--- src/rtl/am2910_pkg.sv ---
// rtl/am2910_pkg.sv - Am2910 opcodes and stack sizing.
// Stack depth is 9 when AM2910_DEEP_STACK_EN is defined, otherwise 5.
package am2910_pkg;

  typedef enum logic [3:0] {
    OP_JZ   = 4'd0,
    OP_CJS  = 4'd1,
    OP_JMAP = 4'd2,
    OP_CJP  = 4'd3,
    OP_PUSH = 4'd4,
    OP_JSRP = 4'd5,
    OP_CJV  = 4'd6,
    OP_JRP  = 4'd7,
    OP_RFCT = 4'd8,
    OP_RPCT = 4'd9,
    OP_CRTN = 4'd10,
    OP_CJPP = 4'd11,
    OP_LDCT = 4'd12,
    OP_LOOP = 4'd13,
    OP_CONT = 4'd14,
    OP_TWB  = 4'd15
  } am2910_op_e;

`ifdef AM2910_DEEP_STACK_EN
  localparam int STACK_DEPTH = 9;
`else
  localparam int STACK_DEPTH = 5;
`endif

  localparam int SP_W = $clog2(STACK_DEPTH + 1);

endpackage

--- src/rtl/am2910_stack.sv ---
// rtl/am2910_stack.sv - LIFO for the sequencer: push at SP+1, overwrite TOS when full,
// pop when empty ignored, empty TOS reads 0. Depth from AM2910_DEEP_STACK_EN via the package.
module am2910_stack
  import am2910_pkg::*;
(
  input  logic        clk,
  input  logic        reset,
  input  logic        push,
  input  logic        pop,
  input  logic        clear,
  input  logic [11:0] din,
  output logic [11:0] tos,
  output logic        full,
  output logic        empty
);

  // r_sp counts words held; entry r_sp-1 is the top of stack.
  logic [SP_W-1:0] r_sp;
  logic [11:0]     r_mem [STACK_DEPTH];

  assign empty = (r_sp == '0);
  assign full  = (r_sp == SP_W'(STACK_DEPTH));
  assign tos   = empty ? 12'h000 : r_mem[r_sp - 1'b1];

  always_ff @(posedge clk) begin
    if (reset) begin
      r_sp <= '0;
      for (int i = 0; i < STACK_DEPTH; i++) r_mem[i] <= 12'h000;
    end else if (clear) begin
      r_sp <= '0;
    end else if (push) begin
      if (full) begin
        r_mem[r_sp - 1'b1] <= din;
      end else begin
        r_mem[r_sp] <= din;
        r_sp        <= r_sp + 1'b1;
      end
    end else if (pop && !empty) begin
      r_sp <= r_sp - 1'b1;
    end
  end

endmodule

--- src/rtl/am2910.sv ---
// rtl/am2910.sv - Am2910-compatible 12-bit microprogram sequencer (decode, uPC, R, Y mux).
// Stack depth selected by AM2910_DEEP_STACK_EN (9 when defined, 5 otherwise).
module am2910
  import am2910_pkg::*;
(
  input  logic        clk,
  input  logic        reset,
  input  logic [3:0]  I,
  input  logic [11:0] D,
  input  logic        nCC,
  input  logic        nCCEN,
  input  logic        CI,
  input  logic        nRLD,
  output logic [11:0] Y,
  output logic        nFULL,
  output logic        nPL,
  output logic        nMAP,
  output logic        nVECT
);

  logic [11:0] r_upc;
  logic [11:0] r_r;

  logic        w_pass;
  logic        w_r0;
  logic [11:0] w_y;
  logic        w_push;
  logic        w_pop;
  logic        w_clear;
  logic        w_load;
  logic        w_dec;
  logic [11:0] w_tos;
  logic        w_full;
  logic        w_empty;

  assign w_pass = nCCEN | ~nCC;
  assign w_r0   = (r_r == 12'h000);

  always_comb begin
    w_y     = r_upc;
    w_push  = 1'b0;
    w_pop   = 1'b0;
    w_clear = 1'b0;
    w_load  = 1'b0;
    w_dec   = 1'b0;
    case (am2910_op_e'(I))
      OP_JZ:   begin w_y = 12'h000; w_clear = 1'b1; end
      OP_CJS:  if (w_pass) begin w_y = D; w_push = 1'b1; end
      OP_JMAP: w_y = D;
      OP_CJP:  if (w_pass) w_y = D;
      OP_PUSH: begin w_push = 1'b1; w_load = w_pass; end
      OP_JSRP: begin w_push = 1'b1; w_y = w_pass ? D : r_r; end
      OP_CJV:  if (w_pass) w_y = D;
      OP_JRP:  w_y = w_pass ? D : r_r;
      OP_RFCT: if (!w_r0) begin w_y = w_tos; w_dec = 1'b1; end
               else w_pop = 1'b1;
      OP_RPCT: if (!w_r0) begin w_y = D; w_dec = 1'b1; end
      OP_CRTN: if (w_pass) begin w_y = w_tos; w_pop = 1'b1; end
      OP_CJPP: if (w_pass) begin w_y = D; w_pop = 1'b1; end
      OP_LDCT: w_load = 1'b1;
      OP_LOOP: if (w_pass) w_pop = 1'b1;
               else w_y = w_tos;
      OP_CONT: w_y = r_upc;
      OP_TWB: begin
        // Three-way branch: pass exits via uPC; on fail, R0 selects D (exit) vs TOS (loop).
        if (w_pass) begin
          w_pop = 1'b1;
        end else if (!w_r0) begin
          w_y   = w_tos;
          w_dec = 1'b1;
        end else begin
          w_y   = D;
          w_pop = 1'b1;
        end
      end
      default: w_y = r_upc;
    endcase
  end

  assign Y     = reset ? 12'h000 : w_y;
  assign nMAP  = reset ? 1'b1 : (I != OP_JMAP);
  assign nVECT = reset ? 1'b1 : (I != OP_CJV);
  assign nPL   = reset ? 1'b0 : ((I == OP_JMAP) || (I == OP_CJV));
  assign nFULL = reset ? 1'b1 : ~w_full;

  am2910_stack u_stack (
    .clk   (clk),
    .reset (reset),
    .push  (w_push),
    .pop   (w_pop & ~w_empty),
    .clear (w_clear),
    .din   (r_upc),
    .tos   (w_tos),
    .full  (w_full),
    .empty (w_empty)
  );

  always_ff @(posedge clk) begin
    if (reset) begin
      r_upc <= 12'h000;
      r_r   <= 12'h000;
    end else begin
      r_upc <= w_y + {11'b0, CI};
      // An external nRLD load wins over anything the instruction asks of R.
      if (!nRLD)       r_r <= D;
      else if (w_load) r_r <= D;
      else if (w_dec)  r_r <= r_r - 12'h001;
    end
  end

endmodule

--- config.mk ---
export PLATFORM = ihp-sg13g2
export DESIGN_NAME = am2910
export DESIGN_NICKNAME = d
export VERILOG_FILES = /design/src/rtl/am2910_pkg.sv /design/src/rtl/am2910_stack.sv /design/src/rtl/am2910.sv
export SDC_FILE = /design/constraint.sdc
export NUM_CORES = 1
export LEC_CHECK = 0
export ABC_AREA = 0
export BUFFER_PORTS_ARGS = -buffer_cell sg13g2_buf_2
export CAP_MARGIN = 20
export CORE_ASPECT_RATIO = 1.1
export CORE_UTILIZATION = 54
export DETAILED_ROUTE_END_ITERATION = 7
export PLACE_DENSITY = 0.78
export SLEW_MARGIN = 20
export SYNTH_ARGS = -nofsm -noshare
export SYNTH_HDL_FRONTEND = slang
export SYNTH_SLANG_ARGS = --single-unit
--- constraint.sdc ---
create_clock -name clk -period 1.7 [get_ports clk]
set_clock_uncertainty 0.05 [all_clocks]
set_input_delay 0.17 -clock clk [delete_from_list [all_inputs] [get_ports clk]]
set_output_delay 0.17 -clock clk [all_outputs]
set_load 0.1 [all_outputs]
# Word-level counts from Yosys, hierarchy flattened
# Memory sizes are Yosys's and may differ from the RTL's.
# Index checks and enable logic that the tools add are counted.
op_classes:
  addsub: 4
  multipliers: 0
  div: 0
  n_lt_le_gt_ge: 0
  eq_ne: 19
  n_shift: 0
  mux: 49
  bitwise: 5
  reduce_logical: 16
op_table:
  columns: ["cell", "n"]
  rows:
  - ["$mux 12", 15]
  - ["$pmux 12 s9", 1]
  - ["$eq 4x4->1 const B", 7]
  - ["$mux 1", 24]
  - ["$reduce_or 12->1", 2]
  - ["$eq 4x3->1 const B", 4]
  - ["$mux 3", 5]
  - ["$add 12x1->12", 1]
  - ["$logic_not 12->1", 1]
  - ["$sub 12x1->12 const B", 1]
  - ["$eq 4x2->1 const B", 2]
  - ["$reduce_or 2->1", 4]
  - ["$pmux 1 s2", 3]
  - ["$eq 4x1->1 const B", 1]
  - ["$logic_not 4->1", 1]
  - ["$ne 4x2->1 const B", 1]
  - ["$ne 4x3->1 const B", 1]
  - ["$reduce_or 4->1", 1]
  - ["$add 3x1->3 const B", 1]
  - ["$eq 3x3->1 const B", 1]
  - ["$logic_not 3->1", 1]
  - ["$ne 3x1->1 const B", 1]
  - ["$not 1->1", 3]
  - ["$pmux 1 s3", 1]
  - ["10 further kinds", 10]
word_totals:
  register_bits: 27
  latchBits: 0
  mem_bits_rw: 60
  rom_bits: 0
  mem_count: 1
mem_list:
  columns: ["name", "depth", "width", "rd", "rd_ports_with_merged_regs", "wr", "line", "text"]
  rows:
  - ["u_stack.r_mem", 5, 12, 1, 0, 5, "am2910_stack.sv:19", "logic [11:0] r_mem [STACK_DEPTH];"]

# Logic depth before layout (Yosys ltp)
# Gate-level depths: netlist of run 1.
logic_depth:
  word_depth: 11
  depth_mapped: 14
  mapped_depth_nobuf: 9

# Cells and area by module
# Synthesis of run 1 repeated with hierarchy kept, for this count alone.
hier_totals:
  hier_cells: 702
  area_unflattened_um2: 11575.6
modules_own_cells:
  columns: ["mod", "instances", "cells_per_inst", "area_per_inst_um2"]
  rows:
  - ["am2910_stack", 1, 344, 7107.0]
  - ["am2910", 1, 358, 4468.6]

# Worst setup path after synthesis of run 1
# OpenSTA, ideal clock, no wires.
synth_path:
  path_type: "input to output"
  startpoint: "input I[3]"
  endpoint: "output nMAP"
  t_arrival_ns: 2.837
  required_time_ns: 1.480
  path_slack_ns: -1.357
  stages: 4
  cell_sequence: "buf_2 > buf_1 > nor4_1 > nand2_1"
synth_between:
  elab_chain_cells: 2
synth_lines:
  columns: ["element", "line", "text"]
  rows:
  - ["from (decl)", "am2910.sv:8", "input logic [3:0] I,"]
  - ["$ne 4x2->1", "am2910.sv:81", "assign nMAP = reset ? 1'b1 : (I != OP_JMAP);"]
  - ["$mux 1", "am2910.sv:81", null]
  - ["to (decl)", "am2910.sv:17", "output logic nMAP,"]
# No other way between the ends.

# Worst setup path in the final report of run 1
layout_path:
  startpoint: "register r_r[10]"
  endpoint: "output Y[9]"
layout_between:
  elab_chain_cells: 5
  word_cells_on_any_way: 7
  classes_between: "mux: 6; reduce/logical: 1"
layout_lines:
  columns: ["element", "line", "text"]
  rows:
  - ["from (decl)", "am2910.sv:22", "logic [11:0] r_r;"]
  - ["from (signal assigned)", "am2910.sv:107", "else if (w_dec) r_r <= r_r - 12'h001;"]
  - ["$logic_not 12->1 (*)", "am2910.sv:37", "assign w_r0 = (r_r == 12'h000);"]
  - ["$mux 12", "am2910.sv:68", "end else if (!w_r0) begin"]
  - ["$mux 12", "am2910.sv:66", "if (w_pass) begin"]
  - ["$pmux 12 s9 (*)", "am2910.sv:46", "case (am2910_op_e'(I))"]
  - ["$mux 12 (*)", "am2910.sv:80", "assign Y = reset ? 12'h000 : w_y;"]
  - ["to (decl)", "am2910.sv:14", "output logic [11:0] Y,"]
# Every way passes the cells marked *; elsewhere a longest branch is shown, timed or not.

==> out/metrics.yaml, run 1 <==
status: "finished with violations"
violations: "max-fanout violations, negative setup slack"
post-route-period-util: 1.314
overflow: 0
finalInstanceArea_um2: 15100
max_stage_delay_ps: 220
pre_cts_slack_ps: -339.2
grt_max_degree: 17
ff2ff_path_depth: 14
slew_headroom: 0.8341
synth_comb_area_leader: "simple AND/OR/NAND/NOR gates"
clk_latency_ps: 300
reg2reg_to: "r_upc[8]"
worstMarginPinSlew_ps: 416.0
synth_compound_gate_area_share: 0.1694
routed_wl_um: 29100
firstDrtPassIters: 5
ys_ff_latch: 99
grt_pass1_wl_um: 41670
syn_avg_cell_area_um2: 14.83
end_kind: "output port"
cts_tree: "done"
ctsHoldBuffers: 0
clk_pin_slew_worst_paths_ps: 30
antennaDiodeCount: 0
vias_per_cell: 6.404
leakagePower_nw: 396.1
r2r-start: "r_r[10]"
syn_area_um2: 10870
instances_no_fill: 1069
clock_path_buffers: 2
start_util: 0.5610
clock.fmax_mhz: 447.8
wl_metal4_um: 4146
placed_cell_area_um2: 13450
syn_to_final_growth_pct: 38.98
cts-htree-levels: 4
crit_path_frequent_cell: "buf_8"
rsz0062_at_grt: "yes"
clk_root_buffer_cell: "buf_8"
irDropWorstVdd_mv: 5.915
place_inst: 994
drv_fanout: 1
post-route-util: 0.7796
cp_slowest_cell: "nor4_2"
holdPathStages: 3
place_congestion: 0.5180
synthXorXnorAreaFrac: 0.01336
synthSimpleGateAreaFrac: 0.2608
drt_iter0_markers: 686
period_needed_ps: 2233
wl_metal2_um: 14020
ios: 38
seqPwrFrac: 0.520
max_cap_viol_count: 0
swShare: 0.2001
ys_top_cells_by_area: "dfrbpq_1, nand2_1, o21ai_1, mux2_1, buf_1"
cp_cell_sequence: "nor4_2 > nand3_1 > buf_4 > buf_8 > o21ai_1 > a21oi_2 > buf_8 > a221oi_1 > and2_2 > buf_2 > nor2_2 > buf_16"
die_h_um: 183.8
dieArea_um2: 31290
maxSlewViolCount: 0
power_frac_comb: 0.131
grtUsageTotal: 0.1159
timing.final.ws_setup_ps: -533.0
ys_seq_area_frac: 0.4463
power_density_nw_per_um2: 415.9
reg2reg_slack_ps: -460
drc: 0
core_area_um2: 19370
dieWidth_um: 170.3
nets: 1078
start_kind: "flip-flop"
wl_metal3_um: 10900
hpwl_um: 19920
nWellTaps: 0
cp_max_fo: 4
worst_ep_arrival_time_ps: 2010
worstSetupPathType: "flip-flop to output port"
yosysTopAreaCell: "dfrbpq_1"
p_int_w: 0.005025
p_clk_frac: 0.348
ys_types: 35
synth_top_flop_cell: "dfrbpq_1"
netSwitchingPower_w: 0.001257
min_to: "r_r[4]"
numClockSinks: 99
synthMuxAreaShare: 0.04675
antenna_found_initial: 0
netlist_instances: 733
rows: 38
min_from: "D[4]"
wl_per_cell_um: 27.23
hp-class: "input pin to flip-flop"
synth_top_area_frac: 0.4463
drive_above_1_share: 0.1843
portBuffers: 37
cts_inserted_buffers: 17
grt_pass1_vias: 6281
setup_viol: 27
hold_viol: 0
required_ps: 1480
via_count: 6846
synth_warnings: 2
ant_nets: 0
## stage by stage
| stage | setup TNS [ps] | total power (W) | hold slack [ps] |
|---|---|---|---|
| after detailed placement | -3074 | 0.003967 | 237.5 |
| after floorplan | -675.9 | 0.003686 | 220.0 |
| final | -9005 | 0.006282 | 46.81 |
| after CTS | -5321 | 0.006186 | 25.87 |
| after global routing | -12480 | 0.006443 | 28.75 |
| after global placement | -1566 | 0.003945 | 231.9 |
## cell usage after synthesis, drive strengths merged (11+ instances only)
| master | instances |
|---|---|
| a21oi | 32 |
| nor4 | 16 |
| mux2 | 28 |
| nor2b | 15 |
| dfrbpq | 99 |
| and2 | 16 |
| nand2 | 143 |
| nor2 | 33 |
| nor3 | 27 |
| nand3 | 11 |
| or2 | 12 |
| nand2b | 20 |
| a22oi | 13 |
| o21ai | 107 |
| a221oi | 25 |
| buf | 74 |
| inv | 14 |
| and3 | 12 |
## state kept, by name, summed over array words and instances (netlist names)
register       cells
u_stack.r_mem     72
u_stack.r_sp       3
r_r               12
r_upc             12
## worst max-delay path, delay by kind of cell, from the launching register on
kind                   cells  cell delay [ps]
and+or+nand+nor            4              620
buffers and inverters      5              510
AOI/OAI and AO/OA          3              400
DFF                        1              190
## final cells by class
type / count / area, um^2
inverters: 14 / 81.65
tie cells: 99 / 718.5
repair buffers: 280 / 3032
fillers: 755 / 4269
clock buffers: 19 / 763.9
clock inverters: 13 / 70.76
flip-flops and latches: 99 / 4861
multi-input cells: 545 / 5577
## how the worst max path moves through the flow
| stage | start | cells past startpoint | to |
|---|---|---|---|
| final | r_r[10] | 12 | Y[9] |
| after global routing | r_r[8] | 12 | Y[9] |
| after CTS | r_r[10] | 11 | Y[10] |
| after detailed placement | u_stack.r_sp[1] | 13 | r_upc[8] |
| after global placement | u_stack.r_sp[1] | 13 | r_upc[8] |
| after floorplan | I[3] | 4 | nMAP |
## cells by family after synthesis
family                    count (synthesis)
and+or+nand+nor                         324
other                                     1
buffers and inverters                    88
muxes                                    28
DFF                                      99
xor gates and xnor gates                 10
AOI/OAI and AO/OA                       183
## metal layers
metal	vias to the layer above	share of wire	global-route usage
Metal2	3107	0.48	0.3103
Metal3	554	0.37	0.1573
Metal1	3179	-	-
Metal5	-	0.0013	0
Metal4	6	0.14	0.01426
## what timing repair did
action / 4_1_cts / 5_1_grt
pin swaps: 28 / 33
endpoints found under the setup margin: 22 / 40
setup buffers: 29 / 18
resized for setup: 48 / 46
## cells in the final DEF (no fill, tap or decap), drive strengths merged, types with 5 or more instances in the layout
cell,instances
buf,299
nand2,143
o21ai,107
tiehi,99
dfrbpq,99
nor2,33
a21oi,32
mux2,28
inv,27
nor3,27
a221oi,25
nand2b,20
and2,16
nor4,16
nor2b,15
a22oi,13
or2,12
and3,12
nand3,11
nand3b,6
a21o,6
nand4,5
xnor2,5
xor2,5
## power by group through the flow
stage          Sequential (W)  Combinational, W  Clock, W
6_report              0.00327          0.000825   0.00219
5_1_grt               0.00327          0.000879   0.00229
4_1_cts               0.00326          0.000733   0.00219
3_5_place_dp          0.00329          0.000673         0
3_3_place_gp          0.00329          0.000653         0
2_1_floorplan         0.00327          0.000416         0
(Power assumes the default switching activity.)
==> inputs of run 2 (changes only) <==
--- a/config.mk
+++ b/config.mk
@@ -11,6 +11,7 @@
 export CORE_ASPECT_RATIO = 1.1
 export CORE_UTILIZATION = 54
 export DETAILED_ROUTE_END_ITERATION = 7
+export GPL_TIMING_DRIVEN = 0
 export PLACE_DENSITY = 0.78
 export SLEW_MARGIN = 20
 export SYNTH_ARGS = -nofsm -noshare
==> run 2 against run 1 <==
  * The run still ends with max-fanout violations, negative setup slack unresolved
  * Wire length grew 3.5%
  * Final cell count shrank 5.1%
  * First-iteration DRC count grew 30%
  * Sequential share of layout area grew 0.83 points
  * Hold slack lost 16 ps
  * Sequential power is essentially flat
  * Flip-flop and latch count is the same
  * Critical path type is now flip-flop to flip-flop
  * Largest power group unchanged
  * Highest routed layer unchanged
==> out/metrics.yaml, run 2 (synthesized netlist as in run 1, its figures left out) <==
timing.hold.ws_ps: 31.18  # -15.63 ps
cp_max_fo: 5  # +1
cp_slowest_cell: "dfrbpq_2"
cts_tree: "done"
top_register: "u_stack.r_mem"
grt_pass1_vias: 6254  # -0.43%
cts-htree-levels: 4  # unchanged
hold_viol: 0  # unchanged
overflow: 0  # unchanged
hp-class: "input pin to flip-flop"
clk_latency_ps: 300  # about the same
antenna_found_initial: 0  # unchanged
cp_cell_sequence: "nor4_2 > nand3_1 > buf_4 > buf_8 > buf_8 > mux2_1 > a221oi_1 > and3_2 > nor4_1 > nor2b_2 > buf_4 > and4_2 > mux2_1"
portBuffers: 34  # -8.1%
routed_wl_um: 30110  # +3.5%
die_h_um: 183.8  # unchanged
ios: 38  # unchanged
clk_pin_slew_worst_paths_ps: 30  # about the same
largestRegisters: "u_stack.r_mem x72, r_r x12, r_upc x12"
dieWidth_um: 170.3  # unchanged
nWellTaps: 0  # unchanged
status: "finished with violations"
drv_fanout: 1  # unchanged
cts_inserted_buffers: 17  # unchanged
start_util: 0.5610  # unchanged
place_congestion: 0.5488  # +5.9%
core_area_um2: 19370  # unchanged
clk_root_buffer_cell: "buf_8"
clock_path_buffers: 2  # unchanged
largest_reg_flops: 72  # unchanged
most-common-layout-cells: "nand2_1, buf_1, o21ai_1"
slew_headroom: 0.8638  # +0.02971
worstSetupPathType: "flip-flop to flip-flop"
fillerInstances: 776  # +2.8%
syn_to_final_growth_pct: 35.78
final_common_cell: "nand2_1"
irDropWorstVdd_mv: 8.665  # +46%
grtUsageTotal: 0.1256  # +0.009679
grt_max_degree: 17  # unchanged
post-route-util: 0.7617  # -0.01798
numClockSinks: 99  # unchanged
post-route-period-util: 1.289  # -0.02479
drive_above_1_share: 0.1990  # +0.01473
firstDrtPassIters: 5  # unchanged
start_kind: "flip-flop"
grt_pass1_wl_um: 43820  # +5.1%
hpwl_um: 21090  # +5.9%
clock.fmax_mhz: 456.5  # +1.9%
ant_nets: 0  # unchanged
end_kind: "flip-flop"
rsz0062_at_grt: "yes"
required_ps: 1830  # +350 ps
worstMarginPinSlew_ps: 341.5  # -74.50 ps
leakagePower_nw: 412.8  # +4.2%
max_cap_viol_count: 0  # unchanged
power_density_nw_per_um2: 422.4  # +1.6%
drc: 0  # unchanged
timing.final.ws_setup_ps: -490.8  # +42.14 ps
vias_per_cell: 6.684  # +4.4%
drt_iter0_markers: 892  # +30%
violations: "max-fanout violations, negative setup slack"
rows: 38  # unchanged
via_count: 6784  # -0.91%
wl_per_cell_um: 29.66  # +9.0%
max_stage_delay_ps: 220  # about the same
nets: 1024  # -5.0%
worst_ep_arrival_time_ps: 2320  # +310 ps
maxSlewViolCount: 0  # unchanged
dieArea_um2: 31290  # unchanged
period_needed_ps: 2191  # -42.14 ps
ctsHoldBuffers: 0  # unchanged
setup_viol: 25  # -7.4%
antennaDiodeCount: 0  # unchanged
-- run 2: changes by cell type in the layout (fill, tap and decap cells not counted), sizes merged --
cell	before	now
buf	299	245
-- run 2: power breakdown --
| part | internal, W | switching [W] |
|---|---|---|
| registers | 0.00323 | 0.0000274 |
| clock network | 0.00145 | 0.000741 |
| logic | 0.000313 | 0.000479 |
-- run 2: through the flow --
stage	total power, W	setup WS, ps	std cells	TNS (ps)	cell area [um^2]
after CTS	0.006156	-354.9	990	-5369	14350
after floorplan	0.003686	-191.5	831	-675.9	11750
after global placement	0.003828	-495.2	865	-17880	12060
after detailed placement	0.003868	-798.0	911	-47340	12390
after global routing	0.006380	-596.0	1015	-10800	14760
final	0.006233	-490.8	1015	-9117	14760
-- run 2: layout make-up --
class                   count  area, um^2  area share
multi-input cells         545        5621      0.3809
flip-flops and latches     99        4872      0.3301
repair buffers            157        1831      0.1241
plain buffers              69       794.7     0.05385
clock buffers              19       763.9     0.05176
tie cells                  99       718.5     0.04869
inverters                  14       85.28    0.005779
clock inverters            13       70.76    0.004795
-- run 2: path summary, 6_finish.rpt --
path | from | end | slack, ps | depth (start not counted)
max | r_r[0] | r_upc[11] | -490 | 13
min | D[4] | r_r[4] | 30 | 3
max reg2reg | r_r[0] | r_upc[11] | -490 | 13
min reg2reg | u_stack.r_mem[4][8] | u_stack.r_mem[4][8] | 240 | 2
-- run 2: layer usage --
layer,wire (um),vias up,GRT usage
Metal5,91,-,0
Metal4,4635,17,0.01945
Metal3,11110,600,0.1685
Metal2,14270,3092,0.3346
Metal1,-,3075,-
-- run 2: worst max-delay path: cells and delay by family, from the launching register on --
kind | cells | cell delay (ps)
flops | 1 | 220
buf+inv | 4 | 360
compound gates | 1 | 80
simple gates | 6 | 1070
mux | 2 | 300
-- run 2: repair_timing --
action / in CTS / in global routing
gates resized for setup: 133 / 34
pin swaps: 41 / 27
setup buffers: 51 / 28
setup endpoints to repair: 103 / 78
==> inputs of run 3 (changes only) <==
--- a/config.mk
+++ b/config.mk
@@ -9,10 +9,10 @@
 export BUFFER_PORTS_ARGS = -buffer_cell sg13g2_buf_2
 export CAP_MARGIN = 20
 export CORE_ASPECT_RATIO = 1.1
-export CORE_UTILIZATION = 54
+export CORE_UTILIZATION = 64
 export DETAILED_ROUTE_END_ITERATION = 7
 export GPL_TIMING_DRIVEN = 0
-export PLACE_DENSITY = 0.78
+export PLACE_DENSITY = 0.87
 export SLEW_MARGIN = 20
 export SYNTH_ARGS = -nofsm -noshare
 export SYNTH_HDL_FRONTEND = slang
==> constraint.sdc (replaced) <==
create_clock -name clk -period 2.83 [get_ports clk]
set_clock_uncertainty 0.05 [all_clocks]
set_input_delay 0.283 -clock clk [delete_from_list [all_inputs] [get_ports clk]]
set_output_delay 0.283 -clock clk [all_outputs]
set_load 0.1 [all_outputs]
==> run 3 against run 2 <==
  * The run ends with max-fanout violations unresolved
  * Total power down 50%
  * Highest routed layer unchanged
  * Critical endpoint is now Y[10]
  * Worst setup slack better by 660 ps
  * Non-clock buffer count shrank 66
  * Sequential power fell by 40%
==> out/metrics.yaml, run 3 (synthesized netlist as in run 1, its figures left out) <==
status: "finished with violations"
violations: "max-fanout violations"
dieWidth_um: 159.3  # -6.5%
grt_pass1_vias: 5781  # -7.6%
die_h_um: 171.7  # -6.6%
drv_fanout: 1  # unchanged
largestRegisters: "u_stack.r_mem x72, r_r x12, r_upc x12"
start_kind: "flip-flop"
overflow: 0  # unchanged
via_count: 6435  # -5.1%
cp_slowest_cell: "dfrbpq_1"
clk_pin_slew_worst_paths_ps: 40  # about the same
multi_input_area_um2: 5347  # -4.9%
grt_pass1_wl_um: 40650  # -7.2%
rsz0062_at_grt: "no"
clock.fmax_mhz: 375.3
nets: 958  # -6.4%
place_congestion: 0.5253  # -4.3%
maxSlewViolCount: 0  # unchanged
drive_above_1_share: 0.09187  # -0.1071
place_inst: 911  # unchanged
worst_ep_arrival_time_ps: 2330  # about the same
crit_path_frequent_cell: "buf_1"
clk_root_buffer_cell: "buf_4"
ios: 38  # unchanged
crit_family: "buffers and inverters"
timing.hold.ws_ps: 96.36  # +65.18 ps
critPathBufInv: 7  # +3
ctsHoldBuffers: 0  # unchanged
leakagePower_nw: 298.3  # -28%
dieArea_um2: 27340  # -13%
clk_latency_ps: 340  # +40 ps
wl_per_cell_um: 28.20  # -4.9%
slew_headroom: 0.7970  # -0.06683
cp_max_fo: 8  # +3
vias_per_cell: 6.795  # +1.7%
cts-htree-levels: 4  # unchanged
cp_cell_sequence: "buf_1 > buf_1 > buf_2 > buf_1 > buf_1 > buf_1 > a22oi_1 > a22oi_1 > a221oi_1 > nor2_1 > buf_4"
hpwl_um: 20860  # -1.1%
worstMarginPinSlew_ps: 509.1  # +167.6 ps
max_stage_delay_ps: 220  # about the same
grtUsageTotal: 0.1323  # +0.006728
max_cap_viol_count: 0  # unchanged
finalSetupTns_ps: 0  # +9117 ps
final_common_cell: "nand2_1"
nWellTaps: 0  # unchanged
power_density_nw_per_um2: 244.3  # -42%
cts_tree: "done"
firstDrtPassIters: 5  # unchanged
fillerInstances: 697  # -10%
drc: 0  # unchanged
antenna_found_initial: 0  # unchanged
syn_to_final_growth_pct: 17.43
regArea_um2: 4850  # -0.45%
pre_cts_slack_ps: 247.2  # +1045 ps
timing.final.ws_setup_ps: 165.8  # +656.6 ps
drt_iter0_markers: 749  # -16%
required_ps: 2500  # +670 ps
grt_max_degree: 17  # unchanged
post-route-period-util: 0.9414
routed_wl_um: 26710  # -11%
cts_inserted_buffers: 17  # unchanged
antennaDiodeCount: 0  # unchanged
irDropWorstVdd_mv: 5.771  # -33%
top_register: "u_stack.r_mem"
portBuffers: 34  # unchanged
ant_nets: 0  # unchanged
setup_viol: 0  # -100%
most-common-layout-cells: "nand2_1, o21ai_1, buf_1"
rows: 35  # -7.9%
numClockSinks: 99  # unchanged
core_area_um2: 16380  # -15%
worstSetupPathType: "flip-flop to output port"
instances_no_fill: 947  # -6.7%
hold_viol: 0  # unchanged
period_needed_ps: 2664
post-route-util: 0.7790  # +0.01730
hp-class: "input pin to flip-flop"
start_util: 0.6633  # +0.1024
clock_path_buffers: 2  # unchanged
largest_reg_flops: 72  # unchanged
end_kind: "output port"
## run 3: what timing repair did
action,CTS,global route
setup endpoints to repair,0,5
setup buffers,0,6
resized for setup,0,5
## run 3: worst register-to-register path, stage delays in order (launching register included)
cell and delay (ps):
dfrbpq_1 220, buf_1 110, buf_1 180, buf_2 150, buf_1 210, inv_1 180
a221oi_1 260, a221oi_1 240, buf_1 120, nor4_1 160, nor2b_1 140, buf_4 120
and4_2 220, mux2_1 170
## run 3: metal layers
layer / GRT usage / wire, um
Metal2: 0.3715 / 12810
Metal3: 0.1695 / 10050
Metal4: 0.01979 / 3772
Metal5: 0 / 66
## run 3: per-stage QoR
stage / total power, W / area (um^2)
2_1_floorplan: 0.002202 / 11590
3_3_place_gp: 0.002285 / 11900
3_5_place_dp: 0.002310 / 12230
4_1_cts: 0.003106 / 12700
5_1_grt: 0.003200 / 12760
6_report: 0.003118 / 12760
## run 3: area by class of cell
| type | count | area share |
|---|---|---|
| Clock buffer | 17 | 0.03071 |
| Tie cell | 99 | 0.05630 |
| Buffer | 74 | 0.04748 |
| Timing Repair Buffer | 86 | 0.05502 |
| Sequential cell | 99 | 0.3800 |
| Inverter | 14 | 0.005971 |
| Clock inverter | 13 | 0.005544 |
| Multi-Input combinational cell | 545 | 0.4190 |
## run 3: path summary, 6_finish.rpt
kind | startpoint | end | slack (ps) | cells after the start
max | u_stack.r_sp[0] | Y[10] | 170 | 11
min | D[4] | r_r[4] | 100 | 3
max reg2reg | u_stack.r_sp[0] | r_upc[11] | 190 | 13
min reg2reg | u_stack.r_mem[0][8] | u_stack.r_mem[0][8] | 240 | 2
## run 3: report_power, final
group / internal [W] / switching, W
sequential: 0.00193 / 0.0000163
clock: 0.000441 / 0.000367
combinational: 0.000111 / 0.000251
total: 0.00248 / 0.000634
